<file path="config.mk">
export PLATFORM = asap7
export DESIGN_NAME = pad_ctrl_flat
export DESIGN_NICKNAME = d
export VERILOG_FILES = /design/src/rtl/pad_ctrl_if.sv /design/src/rtl/pad_ctrl.sv /design/src/flat_wrapper.sv
export SDC_FILE = /design/constraint.sdc
export NUM_CORES = 1
export LEC_CHECK = 0
export ABC_CLOCK_PERIOD_IN_PS = 443
export BUFFER_PORTS_ARGS = -buffer_cell BUFx2_ASAP7_75t_R
export CORE_ASPECT_RATIO = 0.75
export CORE_MARGIN = 1
export CORE_UTILIZATION = 60
export CORNER = BC
export CTS_CLUSTER_DIAMETER = 40
export CTS_CLUSTER_SIZE = 10
export DETAILED_ROUTE_END_ITERATION = 10
export PLACE_DENSITY = 0.91
export SYNTH_ARGS = -nofsm -noshare
export SYNTH_HDL_FRONTEND = slang
export SYNTH_SLANG_ARGS = --single-unit
export TNS_END_PERCENT = 30
</file>
<file path="constraint.sdc">
# times in ps, capacitances in fF
create_clock -name pclk -period 443 [get_ports pclk]
set_clock_uncertainty 15 [all_clocks]
set_input_delay 110.75 -clock pclk [delete_from_list [all_inputs] [get_ports pclk]]
set_output_delay 110.75 -clock pclk [all_outputs]
set_load 5 [all_outputs]
</file>
<file path="src/rtl/pad_ctrl_if.sv">
// pad_ctrl_if: APB slave bus bundle for the pad controller
interface pad_ctrl_if;
    logic        psel;
    logic        penable;
    logic        pwrite;
    logic [7:0]  paddr;
    logic [31:0] pwdata;
    logic [31:0] prdata;
    logic        pready;
    logic        pslverr;
    modport master (output psel, penable, pwrite, paddr, pwdata, input prdata, pready, pslverr);
    modport slave  (input psel, penable, pwrite, paddr, pwdata, output prdata, pready, pslverr);
endinterface

</file>
<file path="src/rtl/pad_ctrl.sv">
// pad_ctrl: APB-programmed padring control with synchronised input readback and rise interrupts
module pad_ctrl #(
    parameter int NUM_PADS = 32
) (
    input  logic                  pclk,
    input  logic                  presetn,
    pad_ctrl_if.slave             apb,
    output logic [NUM_PADS-1:0]   pad_din,
    input  logic [NUM_PADS-1:0]   pad_dout,
    output logic [4*NUM_PADS-1:0] pad_ctl,
    output logic                  irq
);
    localparam int N = NUM_PADS;
    logic [N-1:0] dout_r, oe_r, ie_r, pu_r, pd_r, inten_r, intstat_r;
    logic [N-1:0] sync1, sync2, sync3, din, rise, wd, rd;
    logic [N-1:0] regs [8];
    logic [2:0]   idx;
    logic         access, valid, wr;
    assign access = apb.psel & apb.penable;
    assign valid  = apb.paddr[7:5] == 3'd0 && apb.paddr[1:0] == 2'd0;
    assign idx    = apb.paddr[4:2];
    assign wr     = access & apb.pwrite & valid;
    assign wd     = apb.pwdata[N-1:0];
    // a pad disabled by IE reads 0 and cannot produce a rise
    assign din  = sync2 & ie_r;
    assign rise = din & ~sync3;
    assign regs = '{dout_r, oe_r, ie_r, pu_r, pd_r, din, inten_r, intstat_r};
    assign rd   = regs[idx];
    assign apb.prdata  = (access & valid) ? 32'(rd) : 32'd0;
    assign apb.pslverr = access & ~valid;
    assign apb.pready  = 1'b1;
    assign pad_din = dout_r;
    assign irq     = |(intstat_r & inten_r);
    always_comb begin
        pad_ctl = '0;
        for (int i = 0; i < N; i++)
            pad_ctl[4*i +: 4] = {pd_r[i] & ~pu_r[i], pu_r[i], ie_r[i], oe_r[i]};
    end
    always_ff @(posedge pclk or negedge presetn) begin
        if (!presetn) begin
            dout_r    <= '0;
            oe_r      <= '0;
            ie_r      <= '0;
            pu_r      <= '0;
            pd_r      <= '0;
            inten_r   <= '0;
            intstat_r <= '0;
            sync1     <= '0;
            sync2     <= '0;
            sync3     <= '0;
        end else begin
            dout_r    <= (wr && idx == 3'd0) ? wd : dout_r;
            oe_r      <= (wr && idx == 3'd1) ? wd : oe_r;
            ie_r      <= (wr && idx == 3'd2) ? wd : ie_r;
            pu_r      <= (wr && idx == 3'd3) ? wd : pu_r;
            pd_r      <= (wr && idx == 3'd4) ? wd : pd_r;
            inten_r   <= (wr && idx == 3'd6) ? wd : inten_r;
            // new rise is OR-ed after the W1C mask so a same-edge set wins
            intstat_r <= (intstat_r & ~((wr && idx == 3'd7) ? wd : '0)) | (rise & inten_r);
            sync1     <= pad_dout;
            sync2     <= sync1;
            sync3     <= din;
        end
    end
endmodule
</file>
<file path="src/flat_wrapper.sv">
// flat-port wrapper written by rule: the top's interface ports become plain ports
module pad_ctrl_flat 
#(
    parameter int NUM_PADS = 32
)
  (pclk, presetn, pad_din, pad_dout, pad_ctl, irq, apb_psel, apb_penable, apb_pwrite, apb_paddr, apb_pwdata, apb_prdata, apb_pready, apb_pslverr);
  pad_ctrl_if apb_i ();
  input  logic pclk;
  input  logic presetn;
  output logic [NUM_PADS-1:0] pad_din;
  input  logic [NUM_PADS-1:0] pad_dout;
  output logic [4*NUM_PADS-1:0] pad_ctl;
  output logic irq;
  input wire logic [$bits(apb_i.psel)-1:0] apb_psel;
  input wire logic [$bits(apb_i.penable)-1:0] apb_penable;
  input wire logic [$bits(apb_i.pwrite)-1:0] apb_pwrite;
  input wire logic [$bits(apb_i.paddr)-1:0] apb_paddr;
  input wire logic [$bits(apb_i.pwdata)-1:0] apb_pwdata;
  output wire logic [$bits(apb_i.prdata)-1:0] apb_prdata;
  output wire logic [$bits(apb_i.pready)-1:0] apb_pready;
  output wire logic [$bits(apb_i.pslverr)-1:0] apb_pslverr;
  assign apb_i.psel = apb_psel;
  assign apb_i.penable = apb_penable;
  assign apb_i.pwrite = apb_pwrite;
  assign apb_i.paddr = apb_paddr;
  assign apb_i.pwdata = apb_pwdata;
  assign apb_prdata = apb_i.prdata;
  assign apb_pready = apb_i.pready;
  assign apb_pslverr = apb_i.pslverr;
  pad_ctrl #(.NUM_PADS(NUM_PADS)) u_core (.pclk(pclk), .presetn(presetn), .apb(apb_i), .pad_din(pad_din), .pad_dout(pad_dout), .pad_ctl(pad_ctl), .irq(irq));
endmodule
</file>
# Word level (Yosys, flattened, before mapping)
# Index checks and enable logic that the tools add are counted.
# word_totals
input_bits	77
reg_bits	320
output_inout_bits	195
# classes
n_reduce_logical	12
mux	5
n_eq_ne	6
bitwise_logic	79
order_cmp	1
# op_table
cell	n
32-bit AND	5
32-bit 2-to-1 mux	4
32-bit binary-select mux with 3-bit select	1
32-bit inverter	2
1-bit AND	37
1-bit inverter	33
32-bit OR	1
32-bit OR reduction	1
3-bit == test (second input constant)	3
1-bit logical AND	8
3-bit by 2-bit == test with 1-bit output (second input constant)	2
3-bit logical NOT	2
4-bit >= comparator (second input constant)	1
3-bit inverter with 4-bit output	1
3-bit by 1-bit == test with 1-bit output (second input constant)	1
2-bit logical NOT	1

# Longest topological paths before layout
# Gate-level depths: netlist of run 1.
# depth
ltp_word	8
ltp_mapped	7

# Worst setup path before layout of run 1
# Ideal clock, no wire load.
# synth_timing
path_type	in2out
startpoint	input port apb_paddr[2]
endpoint	output port apb_prdata[30]
stages	7
n_path_buf	3
arrival_time_ps	255.4
slack_ps	61.9
cell_sequence	BUFx2 -> BUFx2 -> BUFx2 -> NAND2x1 -> OA211x2 -> OR3x1 -> AND3x1
# synth_between
elab_chain_cells	5
# synth_rtl
element	line_no	text
start: declaration	flat_wrapper.sv:17	input wire logic [$bits(apb_i.paddr)-1:0] apb_paddr;
3-bit inverter with 4-bit output (implied by the code)	pad_ctrl.sv:28	assign rd = regs[idx];
32-bit binary-select mux with 3-bit select	pad_ctrl.sv:28	
32-bit 2-to-1 mux (implied by the code) (2 in series)	pad_ctrl.sv:28	
32-bit 2-to-1 mux	pad_ctrl.sv:29	assign apb.prdata = (access & valid) ? 32'(rd) : 32'd0;
end: declaration	flat_wrapper.sv:19	output wire logic [$bits(apb_i.prdata)-1:0] apb_prdata;
# No other way between the ends. The select of a mux whose other input is x is not followed.

# Final worst setup path of run 1
# layout_timing
startpoint	input port apb_paddr[2]
endpoint	output port apb_prdata[7]
# Same word-level chain as after synthesis.

==> summary.txt, run 1 <==
Core ar.: 378.8 µm²
Critical Path Start Type: primary input
Final Hold Fails: 0
final antenna-violating net count: 0
worst setup path class: in -> out
detailed-routing iteration count for the pre-antenna-repair pass: 4
Antenna Diode Count: 0
total clock sinks: 320
first-pass GRT wire length: 8581 µm
Synth Register Bits: 320
overall overflow remaining after global route: 0
most frequent cells in the layout: TIEHIx1, DFFASRHQNx1, NAND2x1, BUFx2, INVx1
post-route setup slack: 23.66 ps
transition time at the pin with the least slew margin: 173.7 ps
worst setup slack before clock tree synthesis: 34.13 ps
detail-routed via count per cell: 7.651
vias in the first global route: 15830
post-route total power: 0.002356 W
area share of the leading cell type in the synthesized netlist: 0.5229
RSZ-0062 raised after global routing: no
clock tree root driver cell: BUFx8
violation count after the first detailed-route iteration: 476
worst rel slew slack: 0.4573
cells after synthesis: 1551
TritonCTS buffer count: 37
layout net count: 2203
Clock Latency Late Sink: 68 ps
number of unique standard cell types used by synthesis: 26
pin count of the biggest net entering global routing: 98
Netlist Area Pre-Place: 232.0 µm²
final critical delay including setup and external delays: 419.3 ps
status: finished, final reports clean
yosys synthesis warning count: 1
Port-buffer cells: 270
final critical-path share of the clock period: 0.9466
worst-path maximum fanout: 30
highest achievable clock rate: 2385 MHz
DR DRC count: 0
# resized after CTS: 0
die height: 19.03 µm
Max stage delay cell, worst path: OR4x1
cell taking the most area after synthesis: DFFASRHQNx1
setup repair bufs after CTS: 0
fraction of final layout cells sized beyond drive strength 1: 0.3090
dominant cells by area after synthesis: DFFASRHQNx1, NAND2x1, OA21x2
series of cell instances along the critical path: BUFx3 > INVx2 > BUFx6f > AOI211x1 > OR4x1 > AND3x1 > BUFx2
RD Place Congestion: 0.5822
data required time of the worst path: 317 ps
depth of the worst register-to-register path: 2
Setup violations, final: 0
I/O pin cnt: 272
clock-pin slew of the registers on the worst-case setup and hold paths: 9 ps
HP Class: reg -> reg
most common cell after layout, fill and taps aside: TIEHIx1
maximum count of clock buffers along a single path: 3
overall routing resource usage: 0.1423
final number of max-transition violations: 0
leakage dissipation: 164.1 nW
wire length per cell after detailed routing: 2.504 µm
Total Wirelength: 5634 µm
Mapped Avg Cell Area: 0.1496 µm²
post-DP HPWL: 4033 µm
number of max-capacitance violations reported: 0
die area: 470.1 µm²
endpoint type of the worst setup path: output port
largest stage delay on the critical path: 30 ps
routed via count: 17210
horizontal extent of the die: 24.71 µm
synth-to-layout area growth: 18.46%
final sum of negative setup slack: 0 ps
number of cells on the worst hold path: 1
final cell utilization of the core: 0.7256
clock tree from TritonCTS: done
worst path arrival time: 294 ps
Max IR drop VDD: 3986 µV
initial standard-cell utilization of the core: 0.6125
deepest level of the CTS H-tree: 2
total power density per cell area: 8574 nW/µm²
Core Rows: 62
sequential-to-total area share from yosys stat: 0.5229
# hold bufs at CTS: 0
cells in the mapped netlist (all sizes together):
library cell  count
BUF              96
AO21             18
AND2             20
TIEHI             1
AND4              1
AO32             32
OR4              29
OR2               9
AND3             57
AO221             9
NOR3              1
OA21            215
AND5              1
NAND3             1
NAND2           280
DFFASRHQN       320
OR5               6
OR3              33
OAI22            16
NOR2             90
OA211            55
INV             229
AOI211           32
registers in the layout (all words and copies together), names as in the netlist:
| register | cells |
|---|---|
| u_core.sync3 | 32 |
| u_core.oe_r | 32 |
| u_core.inten_r | 32 |
| u_core.sync1 | 32 |
| u_core.ie_r | 32 |
| u_core.sync2 | 32 |
| u_core.intstat_r | 32 |
| u_core.pad_din | 32 |
| u_core.pu_r | 32 |
| u_core.pd_r | 32 |
cells by family after synthesis:
kind of cell	Yosys count	synth area share
AOI/OAI and AO/OA	377	0.1850
buffers and inverters	325	0.08949
and+or+nand+nor	528	0.2025
DFF	320	0.5229
other	1	0.0001885
area by class of cell:
type,count,area (µm²)
sequential,320,121.3
timing repair buffer,312,24.44
clock buffer,37,11.14
fill,1727,103.9
multi-input combinational,905,89.97
clock inverter,2,0.2916
tap,124,3.616
tie,321,14.04
inverter,229,10.03
layer usage:
metal	track usage	wire [µm]	vias to the layer above	share of wire
M4	0.04543	973	254	0.17
M3	0.2821	2705	1751	0.48
M5	0.03622	231	6	0.041
M7	0	0	-	0
M6	0	0	0	0
M2	0.3402	1722	9314	0.31
M1	-	-	5889	-
path summary, 6_finish.rpt:
check	start	end	slack, ps
min in group asynchronous	presetn	u_core.pad_din[5]	32
worst max-delay path	apb_paddr[2]	apb_prdata[7]	24
worst min register to register	u_core.sync1[28]	u_core.sync2[28]	13
worst min-delay path	u_core.sync1[28]	u_core.sync2[28]	13
max in group asynchronous	presetn	u_core.ie_r[6]	259
worst max register to register	u_core.ie_r[15]	u_core.intstat_r[15]	315
through the flow:
stage | hold slack, ps | cells | area (µm²)
after floorplan | 15.83 | 1871 | 246.0
after global placement | 16.06 | 2211 | 263.4
after detailed placement | 16.11 | 2211 | 263.4
after CTS | 12.85 | 2250 | 274.8
after global routing | 13.02 | 2250 | 274.8
final | 12.67 | 2250 | 274.8
worst max-delay path, delay by kind of cell:
| family | cells | cell delay, ps |
|---|---|---|
| AO/OA/AOI/OAI | 1 | 26 |
| buffers and inverters | 4 | 86 |
| AND/OR/NAND/NOR | 2 | 44 |
power breakdown:
| part | internal, W | switching [W] | total [W] |
|---|---|---|---|
| clock | 0.000711 | 0.000438 | 0.00115 |
| sequential | 0.000952 | 0.0000206 | 0.000973 |
| combinational | 0.0000828 | 0.000151 | 0.000234 |
| total | 0.00175 | 0.000610 | 0.00236 |
No activity file was read; power rests on OpenSTA's default activity.
==> run 2, diff against run 1 <==
--- a/config.mk
+++ b/config.mk
@@ -14,7 +14,7 @@
 export CTS_CLUSTER_DIAMETER = 40
 export CTS_CLUSTER_SIZE = 10
 export DETAILED_ROUTE_END_ITERATION = 10
-export PLACE_DENSITY = 0.91
+export PLACE_DENSITY = 0.85
 export SYNTH_ARGS = -nofsm -noshare
 export SYNTH_HDL_FRONTEND = slang
 export SYNTH_SLANG_ARGS = --single-unit
==> run 2 against run 1 <==
Critical path depth stayed put. Power is 1.8% higher. Register-to-register slack hardly changed. Combinational power hardly changed. Cell area is 0.14% higher. Count of clock-buffer cells in the layout is 2 higher. Routed wire length is 0.39% lower. Largest power group unchanged. First-iteration DRC count is 0.63% lower. Cell count is 0.13% lower. Critical endpoint is now apb_prdata[18].
==> summary.txt, run 2 (synthesis gave the netlist of run 1 again) <==
worst rel slew slack: 0.1683
power dissipated by switching net loads: 0.0006145 W
HP Class: reg -> reg
final critical-path share of the clock period: 0.9228
Max stage delay cell, worst path: AND2x2
overall routing resource usage: 0.1430
internal power contribution: 0.001784 W
most frequent cells in the layout: TIEHIx1, DFFASRHQNx1, NAND2x1, BUFx2, INVx1
final cell utilization of the core: 0.7266
destination of the worst register-to-register timing path: u_core.intstat_r[6]
origin of the worst setup path: apb_paddr[2]
highest achievable clock rate: 2446 MHz
TritonCTS buffer count: 37
series of cell instances along the critical path: BUFx3 > BUFx6f > AND2x2 > AO21x1 > AO221x1 > AOI211x1 > BUFx2
worst setup path endpoint: apb_prdata[18]
clock tree from TritonCTS: done
wire length per cell after detailed routing: 2.498 µm
detail-routed via count per cell: 7.584
clock tree root driver cell: BUFx8
vias in the first global route: 15690
deepest level of the CTS H-tree: 2
layout net count: 2199
fill cell count: 1866
sequential power share: 0.406
fraction of final layout cells sized beyond drive strength 1: 0.3081
endpoint type of the worst setup path: output port
Clock Latency Late Sink: 69 ps
leakage dissipation: 164.8 nW
horizontal extent of the die: 24.71 µm
DR DRC count: 0
Max IR drop VDD: 4126 µV
maximum count of clock buffers along a single path: 3
final antenna-violating net count: 0
worst setup path class: in -> out
Total Wirelength: 5612 µm
die height: 19.03 µm
number of max-capacitance violations reported: 0
most common cell after layout, fill and taps aside: TIEHIx1
first-pass GRT wire length: 8588 µm
worst path arrival time: 283 ps
die area: 470.1 µm²
largest stage delay on the critical path: 31 ps
Clk network pwr share: 0.497
data required time of the worst path: 317 ps
initial standard-cell utilization of the core: 0.6125
transition time at the pin with the least slew margin: 266.1 ps
synth-to-layout area growth: 18.63%
Core ar.: 378.8 µm²
detailed-routing iteration count for the pre-antenna-repair pass: 4
switching fraction of total power: 0.2561
depth of the worst register-to-register path: 2
final number of max-transition violations: 0
overall overflow remaining after global route: 0
RSZ-0062 raised after global routing: no
reg-to-reg startpoint: u_core.ie_r[6]
Critical Path Start Type: primary input
post-DP HPWL: 3933 µm
I/O pin cnt: 272
worst-path maximum fanout: 46
Port-buffer cells: 270
final sum of negative setup slack: 0 ps
final critical delay including setup and external delays: 408.8 ps
pin count of the biggest net entering global routing: 108
# resized after CTS: 0
clock-pin slew of the registers on the worst-case setup and hold paths: 8 ps
RD Place Congestion: 0.5674
routed via count: 17040
combinational share of power: 0.098
Antenna Diode Count: 0
reg-to-reg slack, setup: 315 ps
Final Hold Fails: 0
total power density per cell area: 8718 nW/µm²
# hold bufs at CTS: 0
violation count after the first detailed-route iteration: 473
setup repair bufs after CTS: 0
total clock sinks: 320
Setup violations, final: 0
Core Rows: 62
status: finished, final reports clean
run 2: changes by cell type in the layout (fill, tap and decap cells not counted), sizes merged:
cell  before  now
INV      231  230
BUF      349  347
run 2: per-layer routing:
layer  wire length [µm]  vias up  GRT usage
M6                    3        0          0
M7                    0        -          0
M3                 2673     1690     0.2803
M2                 1730     9202     0.3441
M5                  241        4    0.03820
M4                  964      264    0.04592
M1                    -     5882          -
run 2: worst max-delay path, delay by kind of cell:
family | cells | cell delay [ps]
buffers and inverters | 3 | 64
AO/OA/AOI/OAI | 3 | 48
AND/OR/NAND/NOR | 1 | 31
run 2: how the worst min path moves through the flow:
stage	cells past startpoint	end	slack, ps	start
detailed placement	1	u_core.sync2[21]	16	u_core.sync1[21]
floorplan	1	u_core.sync2[0]	16	u_core.sync1[0]
global placement	1	u_core.sync2[21]	16	u_core.sync1[21]
finish	1	u_core.sync2[31]	14	u_core.sync1[31]
global route	1	u_core.sync2[19]	14	u_core.sync1[19]
CTS	1	u_core.sync2[31]	15	u_core.sync1[31]
run 2: power by group through the flow:
stage | logic, W | registers [W] | clock network (W)
finish | 0.000234 | 0.000973 | 0.00119
floorplan | 0.000152 | 0.000984 | 0
global placement | 0.000228 | 0.000987 | 0
detailed placement | 0.000231 | 0.000988 | 0
CTS | 0.000231 | 0.000973 | 0.00119
global route | 0.000246 | 0.000973 | 0.00123
run 2: cell type report:
class / instances / area [µm²] / area share
Sequential cell: 320 / 121.3 / 0.4408
Tap cell: 124 / 3.616 / 0.01314
Clock inverter: 1 / 0.1458 / 0.0005298
Multi-Input combinational cell: 905 / 89.97 / 0.3269
Tie cell: 321 / 14.04 / 0.05102
Clock buffer: 39 / 11.78 / 0.04281
Inverter: 229 / 10.03 / 0.03645
Timing Repair Buffer: 308 / 24.32 / 0.08837
run 2: metrics by stage:
stage | area (µm²) | setup WS, ps | hold slack, ps | power, W | std cells
CTS | 275.2 | 37.27 | 14.74 | 0.002394 | 2247
detailed placement | 263.3 | 36.85 | 16.05 | 0.001218 | 2207
finish | 275.2 | 34.21 | 13.80 | 0.002399 | 2247
global placement | 263.3 | 37.82 | 15.98 | 0.001215 | 2207
global route | 275.2 | 30.58 | 14.08 | 0.002446 | 2247
floorplan | 246.0 | 61.88 | 15.83 | 0.001136 | 1871
